===== src/rtl/comm_pkg.sv =====
// Shared definitions for the inter-FPGA stroke link (receiver and transmitter).
// Packet layout is {x[9:0], y[8:0], color[3:0], width[2:0]}, sent MSB first.
package comm_pkg;
    localparam int DATA_WIDTH = 26;

    localparam int X_MSB     = 25;
    localparam int X_LSB     = 16;
    localparam int Y_MSB     = 15;
    localparam int Y_LSB     = 7;
    localparam int COLOR_MSB = 6;
    localparam int COLOR_LSB = 3;
    localparam int SW_MSB    = 2;
    localparam int SW_LSB    = 0;

    typedef enum logic [2:0] {
        IDLE,
        START,
        DATA,
        PARITY,
        STOP,
        BREAK
    } rx_state_t;
endpackage


===== src/rtl/rx_bit_timer.sv =====
// Bit-period timer for the stroke receiver: free-running cycle counter that the
// FSM restarts at each bit boundary, with half-period and full-period ticks.
module rx_bit_timer #(
    parameter int BIT_CYCLES = 100
) (
    input  logic clk_in,
    input  logic rst_n_in,
    input  logic restart,
    output logic half_tick,
    output logic full_tick
);
    // One extra count of headroom so the counter can sit one past the last tick.
    localparam int CW = $clog2(BIT_CYCLES + 1);
    localparam logic [CW-1:0] HALF_LAST = CW'(BIT_CYCLES / 2 - 1);
    localparam logic [CW-1:0] FULL_LAST = CW'(BIT_CYCLES - 1);

    logic [CW-1:0] cyc_cnt;

    always_ff @(posedge clk_in or negedge rst_n_in) begin
        if (!rst_n_in) begin
            cyc_cnt <= '0;
        end else if (restart) begin
            cyc_cnt <= '0;
        end else begin
            cyc_cnt <= cyc_cnt + CW'(1);
        end
    end

    assign half_tick = (cyc_cnt == HALF_LAST);
    assign full_tick = (cyc_cnt == FULL_LAST);
endmodule


===== src/rtl/stroke_packet_rx.sv =====
// Stroke-link serial receiver: recovers stroke packets from an oversampled
// start/data/parity/stop stream and flags parity and framing faults.
module stroke_packet_rx #(
    parameter int BIT_CYCLES    = 100,
    parameter int DATA_WIDTH    = 26,
    parameter int ERR_CNT_WIDTH = 8
) (
    input  logic                     clk_in,
    input  logic                     rst_n_in,
    input  logic                     data_in,
    output logic [DATA_WIDTH-1:0]    code_out,
    output logic                     new_code_out,
    output logic                     parity_err_out,
    output logic                     frame_err_out,
    output logic [ERR_CNT_WIDTH-1:0] err_count_out,
    output logic                     busy_out
);
    import comm_pkg::*;

    localparam int IDX_W = $clog2(DATA_WIDTH);
    localparam logic [IDX_W-1:0] IDX_LAST = IDX_W'(DATA_WIDTH - 1);

    rx_state_t             state;
    logic                  prev_q;
    logic [DATA_WIDTH-1:0] shreg;
    logic [IDX_W-1:0]      bit_idx;
    logic                  par_ok;
    logic                  half_tick;
    logic                  full_tick;
    logic                  restart;

    // The timer is held at zero while idle, so the start-bit half period is
    // measured from the cycle the falling edge is seen.
    always_comb begin
        restart = (state == IDLE) || (state == BREAK)
               || ((state == START) && half_tick)
               || (((state == DATA) || (state == PARITY)) && full_tick);
    end

    rx_bit_timer #(
        .BIT_CYCLES(BIT_CYCLES)
    ) u_timer (
        .clk_in   (clk_in),
        .rst_n_in (rst_n_in),
        .restart  (restart),
        .half_tick(half_tick),
        .full_tick(full_tick)
    );

    always_ff @(posedge clk_in or negedge rst_n_in) begin
        if (!rst_n_in) begin
            state          <= IDLE;
            prev_q         <= 1'b1;
            shreg          <= '0;
            bit_idx        <= '0;
            par_ok         <= 1'b0;
            code_out       <= '0;
            new_code_out   <= 1'b0;
            parity_err_out <= 1'b0;
            frame_err_out  <= 1'b0;
            err_count_out  <= '0;
            busy_out       <= 1'b0;
        end else begin
            prev_q         <= data_in;
            new_code_out   <= 1'b0;
            parity_err_out <= 1'b0;
            frame_err_out  <= 1'b0;
            case (state)
                IDLE: begin
                    if (prev_q && !data_in) begin
                        state    <= START;
                        busy_out <= 1'b1;
                    end
                end
                START: begin
                    if (half_tick) begin
                        if (data_in) begin
                            state    <= IDLE;
                            busy_out <= 1'b0;
                        end else begin
                            bit_idx <= '0;
                            state   <= DATA;
                        end
                    end
                end
                DATA: begin
                    if (full_tick) begin
                        shreg   <= {shreg[DATA_WIDTH-2:0], data_in};
                        bit_idx <= bit_idx + IDX_W'(1);
                        if (bit_idx == IDX_LAST) begin
                            state <= PARITY;
                        end
                    end
                end
                PARITY: begin
                    if (full_tick) begin
                        par_ok <= ~(^shreg ^ data_in);
                        state  <= STOP;
                    end
                end
                STOP: begin
                    if (full_tick) begin
                        if (data_in && par_ok) begin
                            code_out     <= shreg;
                            new_code_out <= 1'b1;
                            state        <= IDLE;
                            busy_out     <= 1'b0;
                        end else begin
                            // A bad stop bit masks any parity fault in the same frame.
                            if (data_in) begin
                                parity_err_out <= 1'b1;
                                state          <= IDLE;
                                busy_out       <= 1'b0;
                            end else begin
                                frame_err_out <= 1'b1;
                                state         <= BREAK;
                            end
                            if (err_count_out != '1) begin
                                err_count_out <= err_count_out + ERR_CNT_WIDTH'(1);
                            end
                        end
                    end
                end
                BREAK: begin
                    if (data_in) begin
                        state    <= IDLE;
                        busy_out <= 1'b0;
                    end
                end
                default: begin
                    state    <= IDLE;
                    busy_out <= 1'b0;
                end
            endcase
        end
    end
endmodule


===== config.mk =====
export PLATFORM = asap7
export DESIGN_NAME = stroke_packet_rx
export DESIGN_NICKNAME = d
export VERILOG_FILES = /design/src/rtl/comm_pkg.sv /design/src/rtl/rx_bit_timer.sv /design/src/rtl/stroke_packet_rx.sv
export SDC_FILE = /design/constraint.sdc
export NUM_CORES = 1
export LEC_CHECK = 0
export BUFFER_PORTS_ARGS = -buffer_cell BUFx2_ASAP7_75t_R
export CORE_MARGIN = 2
export CORE_UTILIZATION = 45
export CORNER = TC
export CTS_CLUSTER_DIAMETER = 25
export DETAILED_ROUTE_END_ITERATION = 12
export PLACE_DENSITY = 0.74
export SKIP_CTS_REPAIR_TIMING = 1
export SKIP_LAST_GASP = 1
export SYNTH_ARGS = -nofsm -noshare
export SYNTH_HDL_FRONTEND = slang
export SYNTH_SLANG_ARGS = --single-unit

===== constraint.sdc =====
# times in ps, capacitances in fF
create_clock -name clk_in -period 330 [get_ports clk_in]
set_clock_uncertainty 20 [all_clocks]
set_input_delay 66 -clock clk_in [delete_from_list [all_inputs] [get_ports clk_in]]
set_output_delay 66 -clock clk_in [all_outputs]
set_load 1 [all_outputs]

; After elaboration in Yosys (flattened, before gate mapping)
; Cells that the tools add are included.
[op_classes]
bitwise = 4
reduce_logical = 20
n_addsub = 3
mux = 33
n_eq_ne = 17
[ops]
columns = op, count
row1 = $mux W3, 9
row2 = $reduce_xor A26 Y1, 1
row3 = $pmux W3 S6, 1
row4 = $mux W1, 16
row5 = $mux W5, 3
row6 = $ne A2 B2 Y1 const B, 6
row7 = $reduce_and A4 Y1, 3
row8 = $pmux W5 S2, 1
row9 = $add A8 B1 Y8 const B, 1
row10 = $ne A8 B8 Y1 const B, 1
row11 = $add A7 B1 Y7 const B, 1
row12 = $eq A7 B6 Y1 const B, 1
row13 = $eq A7 B7 Y1 const B, 1
row14 = $mux W7, 1
row15 = $reduce_and A7 Y1, 1
row16 = $eq A3 B2 Y1 const B, 2
row17 = $eq A3 B3 Y1 const B, 2
row18 = $add A5 B1 Y5 const B, 1
row19 = $eq A5 B5 Y1 const B, 1
row20 = $pmux W1 S5, 1
row21 = $logic_and A1 B1 Y1, 4
row22 = $logic_or A1 B1 Y1, 4
row23 = $ne A2 B1 Y1 const B, 2
row24 = $reduce_and A2 Y1, 2
row25 = other kinds (9), 11
[totals]
out_inout_bits = 38
input_bits = 3
reg_bits = 81
word_cells = 89

; Longest topological paths before layout
; Gate-level depths: netlist of run 1.
[depth]
word_depth = 5
ltp_mapped = 8
ltp_nobuf = 6

; By module
; Synthesis of run 1 repeated with hierarchy kept, for this count alone.
[hier_totals]
hier_cells = 386
area_unflattened_um2 = 59.486
[modules_own_cells]
columns = mod, cells_each, area_each_um2, seq_area_each_um2, instances
row1 = stroke_packet_rx, 351, 54.194, 28.052, 1
row2 = rx_bit_timer, 35, 5.293, 2.654, 1

; Least setup slack after synthesis of run 1
; No wires, ideal clock.
[synth_path]
path_kind = register to register
startpoint = reg u_timer.cyc_cnt[3]
endpoint = reg err_count_out[5]
setup_slack_ps = 3.6
arrival_time_ps = 277.7
path_stages_with_launch = 7
required_time_ps = 281.4
setup_ps = 28.6
cell_sequence = DFFASRHQNx1 AND2x4 AND5x2 AND4x2 AND4x2 AND3x2 XNOR2x1
[synth_between]
elab_chain_len = 2
[synth_rtl]
columns = item, line_no
row1 = "start, declared", rx_bit_timer.sv:17  ; logic [CW-1:0] cyc_cnt;
row2 = "start signal, assigned", rx_bit_timer.sv:25  ; cyc_cnt <= cyc_cnt + CW'(1);
row3 = $eq A7 B7 Y1, rx_bit_timer.sv:30  ; assign full_tick = (cyc_cnt == FULL_LAST);
row4 = $reduce_and A4 Y1 (no source line), n/a
row5 = "end signal, assigned", stroke_packet_rx.sv:119  ; err_count_out <= err_count_out + ERR_CNT_WIDTH'(1);
row6 = "end, declared", stroke_packet_rx.sv:15  ; output logic [ERR_CNT_WIDTH-1:0] err_count_out,
; Every way passes these cells.
; A chain may end at the register's enable or synchronous reset.

; Worst setup path in the final report of run 1
[layout_path]
startpoint = reg u_timer.cyc_cnt[0]
endpoint = reg code_out[1]
[layout_between]
elab_chain_len = 2
[layout_rtl]
columns = item, line_no
row1 = $eq A7 B7 Y1, rx_bit_timer.sv:30
row2 = $reduce_and A3 Y1 (no source line), n/a
row3 = "end signal, assigned", stroke_packet_rx.sv:104  ; code_out <= shreg;
row4 = "end, declared", stroke_packet_rx.sv:11  ; output logic [DATA_WIDTH-1:0] code_out,
; Every way passes these cells.

==> results, run 1 <==
- The first global-routing pass estimated 1.69 mm of wire.
- For this design the total switching power over the nets is 0.000108 W.
- The fraction of final layout cells sized beyond drive strength 1 is 32.5%.
- The remaining antenna violation count is 0.
- The internal power of the cells totals 0.000258 W.
- The HPWL after detailed placement is 789 um.
- The number of synthesized register bits is 81.
- After layout, the design draws a total of 0.000366 W.
- Sequential cells were found to cover 51.0% of the synthesized design area.
- The warning count from the yosys run is 1.
- STA classifies the critical path startpoint as a flip-flop.
- The post-route clock period utilization is 97.8%.
- The setup check on the worst reg-to-reg path leaves a slack of 7 ps.
- The mean instance size in the synthesized netlist is 0.155 um^2.
- The mapped netlist covers 60.2 um^2.
- After clock tree synthesis, the clock-pin slew on the worst setup and hold paths is 24 ps.
- 0 antenna diodes ended up in the layout.
- For this configuration, the core starts out at a cell density of 46.2%.
- STA classifies the critical path endpoint as a flip-flop.
- The core footprint is 130 um^2.
- The count of vias placed by the detailed router is 3935.
- The layout overhead on the synthesized area is 21.1%.
- The fmax is 3100 MHz.
- The total count of max-transition violations in the final report is 0.
- The filler cells instantiated in the layout total 677.
- The most frequently used cell type in the post-synthesis netlist is DFFASRHQNx1.
- The area share of and/or/nand/nor cells after synthesis is 19.8%.
- Of the total synthesized cell area, the portion taken by XOR and XNOR cells is 9.13%.
- The H-tree generated during clock tree synthesis spans 3 levels.
- For this run, the total global-route usage over all layers was measured as 5.30%.
- The critical path data required time is 357 ps.
- The synthesized netlist devotes 13.7% of its cell area to compound gates.
- At the pin with the least slew margin, the transition time is 108 ps.
- Net switching is 29.5% of the power.
- The worst setup path is of the reg -> reg kind.
- Of the total synthesized cell area, the portion taken by full adders, half adders and majority gates is 0%.
- Summing all multi-input logic gate instances after layout gives 25.7 um^2.
- The number of design rule violations left after detail routing is 0.
- Summed over all instances, the cell type with the most area after synthesis is DFFASRHQNx1.
- The run finished with clean final reports.
- Registers are responsible for 46.7% of the overall power.
- Data arrives at the worst endpoint at 350 ps.
- Entering global routing, the biggest net connects 32 pins.
- The top-level I/O count is 41.
- During placement, the flow inserted port buffers numbering 40.
- The leakage power is 64.8 nW.
- Counting distinct cell types in the post-synthesis netlist gives 33.
- In this run the biggest area consumer among cell types represents 51.0% of the synthesized area.
- Across the run, the number of max-cap violations was 0.
- After detailed routing, the number of vias per cell comes to 6.24.
- The later-pin clock latency in the skew report is 64 ps.
- The pre-antenna-repair detailed-routing pass consisted of 4 iterations.
- The commonest cells after synthesis are 81 x DFFASRHQNx1, 51 x INVx1, 42 x NAND2x1.
- The number of buffers created by CTS is 9.
- Counting every sink on the clock net gives 81.
- The die boundary width is 15.6 um.
- Setup repair after global routing left no endpoint under its margin.
- The number of design-rule violations left by the first detailed-router iteration is 107.
- The count of endpoints failing hold in the final timing report came to 0.
- The share of total power dissipated in combinational logic is 4.5%.
- For the final routed database, the setup TNS stands at 0 ps.
- The worst min-delay path class is in -> async.
- The maximum VDD drop is 2.01 mV.
- The number of nets in the layout is 546.
- After synthesis, the largest family of logic cells by area is simple AND/OR/NAND/NOR gates.
- The most instantiated flip-flop cell in the synthesis netlist is DFFASRHQNx1.
- In this run the tightest slew margin relative to its limit is 66.2%.
- The die is 15.6 um tall.
- At the end of routability-driven placement, the weighted congestion stood at 0.546.
- The share of synthesized registers carrying an async set or reset is 100%.
- The via count of the first global-routing pass is 3639.
- The number of setup violations in the final report is 0.
- TritonCTS built the clock tree.
- The number of buffers on the longest clock path is 2.
- After detailed routing, the average wire length per cell comes to 1.62 um.
- The floorplan step defined a die boundary enclosing 242 um^2.
- The clock root buffer master is BUFx4.
- The floorplan has 42 rows.
- In this run, the clock network consumes 48.8% of the power.
- Wires add up to 1.02 mm.
- By area the synthesized netlist is led by DFFASRHQNx1 51%, XNOR2x2 7.2%, NAND2x1 6.1%, AOI21x1 5.6%, OA21x2 5.4%.
- The cell count after synthesis is 389.
- The residual overflow from global routing is 0.
- The sequential cells in the finished layout cover a total of 30.7 um^2.
- For the finished layout, the period the worst path requires is 323 ps.
- Dividing total power by cell area gives a power density of 5020 nW/um^2.
- The largest fanout on the critical path is 29.
## cell type report
| type | count | share of cell area (%) |
|---|---|---|
| repair buffers | 81 | 9.19 |
| clock inverters | 2 | 0.200 |
| tie cells | 81 | 4.86 |
| flip-flops and latches | 81 | 42.1 |
| inverters | 51 | 3.06 |
| multi-input cells | 238 | 35.2 |
| clock buffers | 13 | 2.08 |
| well taps | 84 | 3.36 |
## registers in the layout (all words and copies together) (netlist names)
name	cells
bit_idx	5
busy_out	1
code_out	26
err_count_out	8
frame_err_out	1
new_code_out	1
par_ok	1
parity_err_out	1
prev_q	1
shreg	26
state	3
u_timer.cyc_cnt	7
## cell usage in the layout, fill, tap and decap left out, types with 7 or more instances in the layout
cell type / synthesis / routed
AOI21x1: 29 / 29
DFFASRHQNx1: 81 / 81
OA21x2: 32 / 32
INVx1: 51 / 51
BUFx4: 0 / 9
AND2x2: 7 / 7
NAND2x1: 42 / 42
XNOR2x2: 27 / 27
OR3x1: 15 / 15
BUFx2: 11 / 43
AND3x1: 36 / 36
TIEHIx1: 1 / 81
BUFx3: 4 / 35
## metrics by stage
step / util, % / hold WS [ps] / worst slack (ps) / cells / instance area, um^2
floorplan: - / 19.3 / 3.65 / 469 / 63.7
global placement: 54.5 / 39.1 / 8.13 / 613 / 71.1
detailed placement: 54.5 / 40.9 / 5.36 / 613 / 71.1
CTS: 55.8 / -6.42 / 5.66 / 628 / 72.7
global route: 55.9 / 6.94 / 1.35 / 631 / 73.0
finish: 55.9 / 8.17 / 7.13 / 631 / 73.0
## worst max-delay path, stage by stage, from the launching register on
cell         delay [ps]
DFFASRHQNx1          74
NOR2x1               18
AND5x2               44
BUFx6f               28
AND3x1               41
BUFx6f               33
OA21x2               31
## kinds of logic after synthesis
family | after synthesis
flops | 81
other cells | 1
xor+xnor | 34
buf+inv | 69
simple gates | 129
compound gates | 75
## routing by layer
| metal | routed length, um | part of all wire (%) | vias to the layer above | track usage, % |
|---|---|---|---|---|
| M7 | 0 | 0 | - | 0 |
| M6 | 0 | 0 | 0 | 0 |
| M5 | 21 | 2.1 | 0 | 1.53 |
| M4 | 101 | 9.9 | 29 | 2.11 |
| M3 | 519 | 51 | 231 | 10.9 |
| M2 | 380 | 37 | 2183 | 11.3 |
| M1 | - | - | 1492 | - |
## power groups by stage
stage / Combinational, W / Clock (W) / Sequential [W]
floorplan: 0.00000877 / 0 / 0.000177
global placement: 0.0000158 / 0 / 0.000177
detailed placement: 0.0000159 / 0 / 0.000177
CTS: 0.0000159 / 0.000182 / 0.000171
global route: 0.0000180 / 0.000192 / 0.000171
finish: 0.0000164 / 0.000179 / 0.000171
## path summary, 6_finish.rpt
check	from	endpoint	cells past startpoint
max	u_timer.cyc_cnt[0]	code_out[1]	6
min	rst_n_in	shreg[20]	2
max reg2reg	u_timer.cyc_cnt[0]	code_out[1]	6
min reg2reg	err_count_out[7]	err_count_out[7]	1
max in group asynchronous	rst_n_in	err_count_out[2]	3
min in group clk_in	data_in	prev_q	2
(Power assumes the default switching activity.)
==> run 2: changes to the inputs <==
--- a/config.mk
+++ b/config.mk
@@ -11,9 +11,12 @@
 export CORNER = TC
 export CTS_CLUSTER_DIAMETER = 25
 export DETAILED_ROUTE_END_ITERATION = 12
+export GPL_TIMING_DRIVEN = 0
 export PLACE_DENSITY = 0.74
 export SKIP_CTS_REPAIR_TIMING = 1
 export SKIP_LAST_GASP = 1
 export SYNTH_ARGS = -nofsm -noshare
 export SYNTH_HDL_FRONTEND = slang
+export SYNTH_HIERARCHICAL = 1
+export SYNTH_MINIMUM_KEEP_SIZE = 0
 export SYNTH_SLANG_ARGS = --single-unit
==> results, run 2 <==
- The register area share after synthesis was 51.6% (+0.64 points).
- After synthesis, the cell types taking the most area are DFFASRHQNx1 52%, XNOR2x2 7.0%, AOI21x1 5.5%, AND3x1 5.4%, NAND2x1 5.1%.
- The M3 track utilization from global routing came to 9.44% (-1.4 points).
- The count of endpoints failing hold in the final timing report is 0 (unchanged).
- The number of design-rule violations left by the first detailed-router iteration is 116 (+8.4%).
- The ratio of total power to cell area is 6010 nW/um^2 (+20%).
- The number of antenna cells inserted is 0 (unchanged).
- The data arrival time of the worst path is 384 ps (+34 ps).
- The highest cell delay on the worst timing path is 73 ps (about the same).
- The clock-pin slew reported for the worst setup and hold paths after clock tree synthesis was 23 ps (about the same).
- The average detailed-routed wire length per instance is 1.64 um (+1.2%).
- Counting stages on the worst path, the most repeated cell is AND4x2.
- The overall track demand over capacity in global routing is 5.19% (-0.10 points).
- The number of buffers on the longest clock path is 2 (unchanged).
- The mean instance size in the synthesized netlist came to 0.154 um^2 (-0.47%).
- The leakage power was 69.1 nW (+6.6%).
- The cell count after synthesis came to 386 (-0.77%).
- Compared with the post-synthesis result, the final layout area differs by 26.0%.
- The worst register-to-register path ends at err_count_out[6].
- The iteration count of the initial detailed-routing pass is 4 (unchanged).
- The number of max-cap violations is 0 (unchanged).
- The worst min-delay path class is in -> async.
- The tree is rooted in a BUFx4.
- The routed wire length is 1.03 mm (+1.2%).
- The remaining antenna violation count is 0 (unchanged).
- The cell row count was 41 (-2.4%).
- The kind of capture point of the worst setup path is a flip-flop.
- The via count of the first global-routing pass is 3483 (-4.3%).
- The fmax was 2800 MHz (-9.7%).
- The M4 layer usage reported by global route is 2.43% (+0.32 points).
- The total count of max-transition violations in the final report is 0 (unchanged).
- The worst setup path is of the reg -> reg kind.
- The final reports fail on negative setup slack.
- The post-detailed-route via-to-cell ratio is 6.17 (-0.99%).
- In the layout the commonest cells are 81 x DFFASRHQNx1, 81 x TIEHIx1, 54 x BUFx2, 51 x INVx1, 36 x AND3x1.
- The number of instances in the placed design is 589 (-3.9%).
- The CTS tree is built.
- The number of synthesized register bits is 81 (unchanged).
- The vertical die dimension is 15.5 um (-0.46%).
- The die boundary width was 15.5 um (-0.46%).
- The share of synthesized registers carrying an async set or reset was 100% (unchanged).
- The number of setup violations in the final report is 34 (+34).
- The maximum level of the CTS H-tree was 3 (unchanged).
- The core footprint was 126 um^2 (-3.3%).
- The count of port buffers added during placement was 40 (unchanged).
- The wire length of the first global-routing pass is 1.67 mm (-1.2%).
- The number of nets in the layout was 548 (+0.37%).
- The number of design rule violations left after detail routing came to 0 (unchanged).
- The most crowded layer after global routing is M2.
- The M2 routed wirelength after detailed routing is 411 um (+8.2%).
- The critical path data required time is 356 ps (about the same).
- The number of distinct library cells after synthesis is 31 (-6.1%).
- The maximum VDD drop is 2.57 mV (+28%).
- Setup repair after global routing could not meet its margin everywhere.
- The final critical-path required period is 357 ps (+34.6 ps).
- The HPWL after detailed placement is 742 um (-6.0%).
- The later-pin clock latency in the skew report is 64 ps (about the same).
- The largest fanout on the critical path was 4 (-86%).
- The largest individual stage delay along the critical path comes from the cell DFFASRHQNx1.
- The warning count from the yosys run is 33 (+32).
- Among all flip-flop cells after synthesis, the most frequent one is DFFASRHQNx1.
- The routability-driven placement congestion ratio was 0.544 (-0.37%).
- Of all cell types, the one taking the most synthesized area is DFFASRHQNx1.
- The top-level I/O count is 41 (unchanged).
- The worst reg-to-reg setup slack is -27 ps (-35 ps).
- The post-route clock period utilization was 108% (+10 points).
- The area fraction of the dominant cell type after synthesis is 51.6% (+0.64 points).
- The final cell count without fillers is 631 (unchanged).
- The category of the worst setup path launch point is a flip-flop.
- The total design power is 0.000450 W (+23%).
- The largest registers in the layout are code_out (26), shreg (26), err_count_out (8).
- Yosys instantiated no cell more often than DFFASRHQNx1.
- The critical path goes through INVx1 -> AND3x1 -> AND4x2 -> AND4x2 -> OAI21x1 -> OR4x1 -> OR3x1 -> XNOR2x1.
- The amount of wire on M3 after detailed routing is 500 um (-3.7%).
- The run finished, with violations left.
- The number of buffers created by CTS is 9 (unchanged).
- The sum of M4 wire segment lengths after detailed routing is 99 um (-2.0%).
- Ranked by instance count, the synthesized netlist is headed by 81 x DFFASRHQNx1, 52 x INVx1, 37 x AND3x1.
- The CTS sink count came to 81 (unchanged).
- The normalized max-slew margin is 79.5% (+13 points).
- The M2 track utilization from global routing was 12.1% (+0.84 points).
- The residual overflow from global routing is 0 (unchanged).
- The count of vias placed by the detailed router is 3896 (-0.99%).
- The cell depth of the worst flop-to-flop path is 8 (+2).
- The fraction of final layout cells sized beyond drive strength 1 is 34.4% (+1.9 points).
- The slew of the pin with the lowest slew margin is 65.7 ps (-42.5 ps).
- The least setup slack across all paths after layout was -27.5 ps (-34.6 ps).
- The startpoint of the most critical register-to-register path is u_timer/cyc_cnt[5].
- The largest net degree at the start of global routing is 32 (unchanged).
- The total die area came to 240 um^2 (-0.92%).
- The area of the mapped netlist is 59.5 um^2 (-1.2%).
- The initial cell density of the core is 47.2% (+0.98 points).
run 2: worst max path at each step:
stage                  startpoint               end  slack, ps  cells after the start
3_5_place_dp   u_timer/cyc_cnt[5]  err_count_out[6]        -60                      8
6_report       u_timer/cyc_cnt[5]  err_count_out[6]        -27                      8
4_1_cts        u_timer/cyc_cnt[5]  err_count_out[6]        -60                      8
3_3_place_gp   u_timer/cyc_cnt[5]  err_count_out[6]        -57                      8
2_1_floorplan  u_timer/cyc_cnt[5]  err_count_out[6]        -39                      8
5_1_grt        u_timer/cyc_cnt[5]  err_count_out[6]        -39                      8
run 2: report_power, final:
group / internal (W) / switching, W
logic: 0.0000326 / 0.0000439
clock network: 0.0000940 / 0.0000930
registers: 0.000182 / 0.00000537
total: 0.000308 / 0.000142
run 2: stage by stage:
step / area, um^2 / util, % / TNS (ps) / setup WS (ps) / hold WS (ps)
2_1_floorplan: 64.0 / - / -326 / -39.0 / 19.3
3_3_place_gp: 69.3 / 54.9 / -1244 / -57.5 / 45.2
3_5_place_dp: 70.0 / 55.5 / -1382 / -59.7 / 45.6
4_1_cts: 71.7 / 56.8 / -1574 / -59.6 / -19.3
5_1_grt: 74.9 / 59.4 / -1104 / -38.7 / 11.6
6_report: 74.9 / 59.4 / -749 / -27.5 / 12.3
run 2: critical path: cells and delay by family (launching register included):
family	cells	cell delay, ps
AO/OA/AOI/OAI	1	18
AND/OR/NAND/NOR	5	198
XOR/XNOR	1	14
flip-flops	1	73
buffers and inverters	1	16
run 2: logic make-up (layout without fill, tap and decap cells):
logic type | Yosys count | count (layout) | synth area share (%)
simple gates | 118 | 118 | 17.9
flops | 81 | 81 | 51.6
compound gates | 77 | 77 | 14.0
buf+inv | 75 | 159 | 7.33
xor+xnor | 33 | 33 | 8.97
other cells | 2 | 81 | 0.147
run 2: cell type report:
cell class	count	area (um^2)
repair buffers	69	6.27
plain buffers	21	3.00
well taps	82	2.39
flip-flops and latches	81	30.7
multi-input cells	228	24.8
fillers	703	51.2
inverters	54	2.49
tie cells	81	3.54
clock inverters	1	0.0729
clock buffers	14	1.68
run 2: per-layer routing:
metal | share of wire (%) | vias up
M7 | 0 | -
M6 | 0 | 0
M5 | 2.2 | 0
M4 | 9.6 | 27
M3 | 48 | 176
M2 | 40 | 2215
M1 | - | 1478
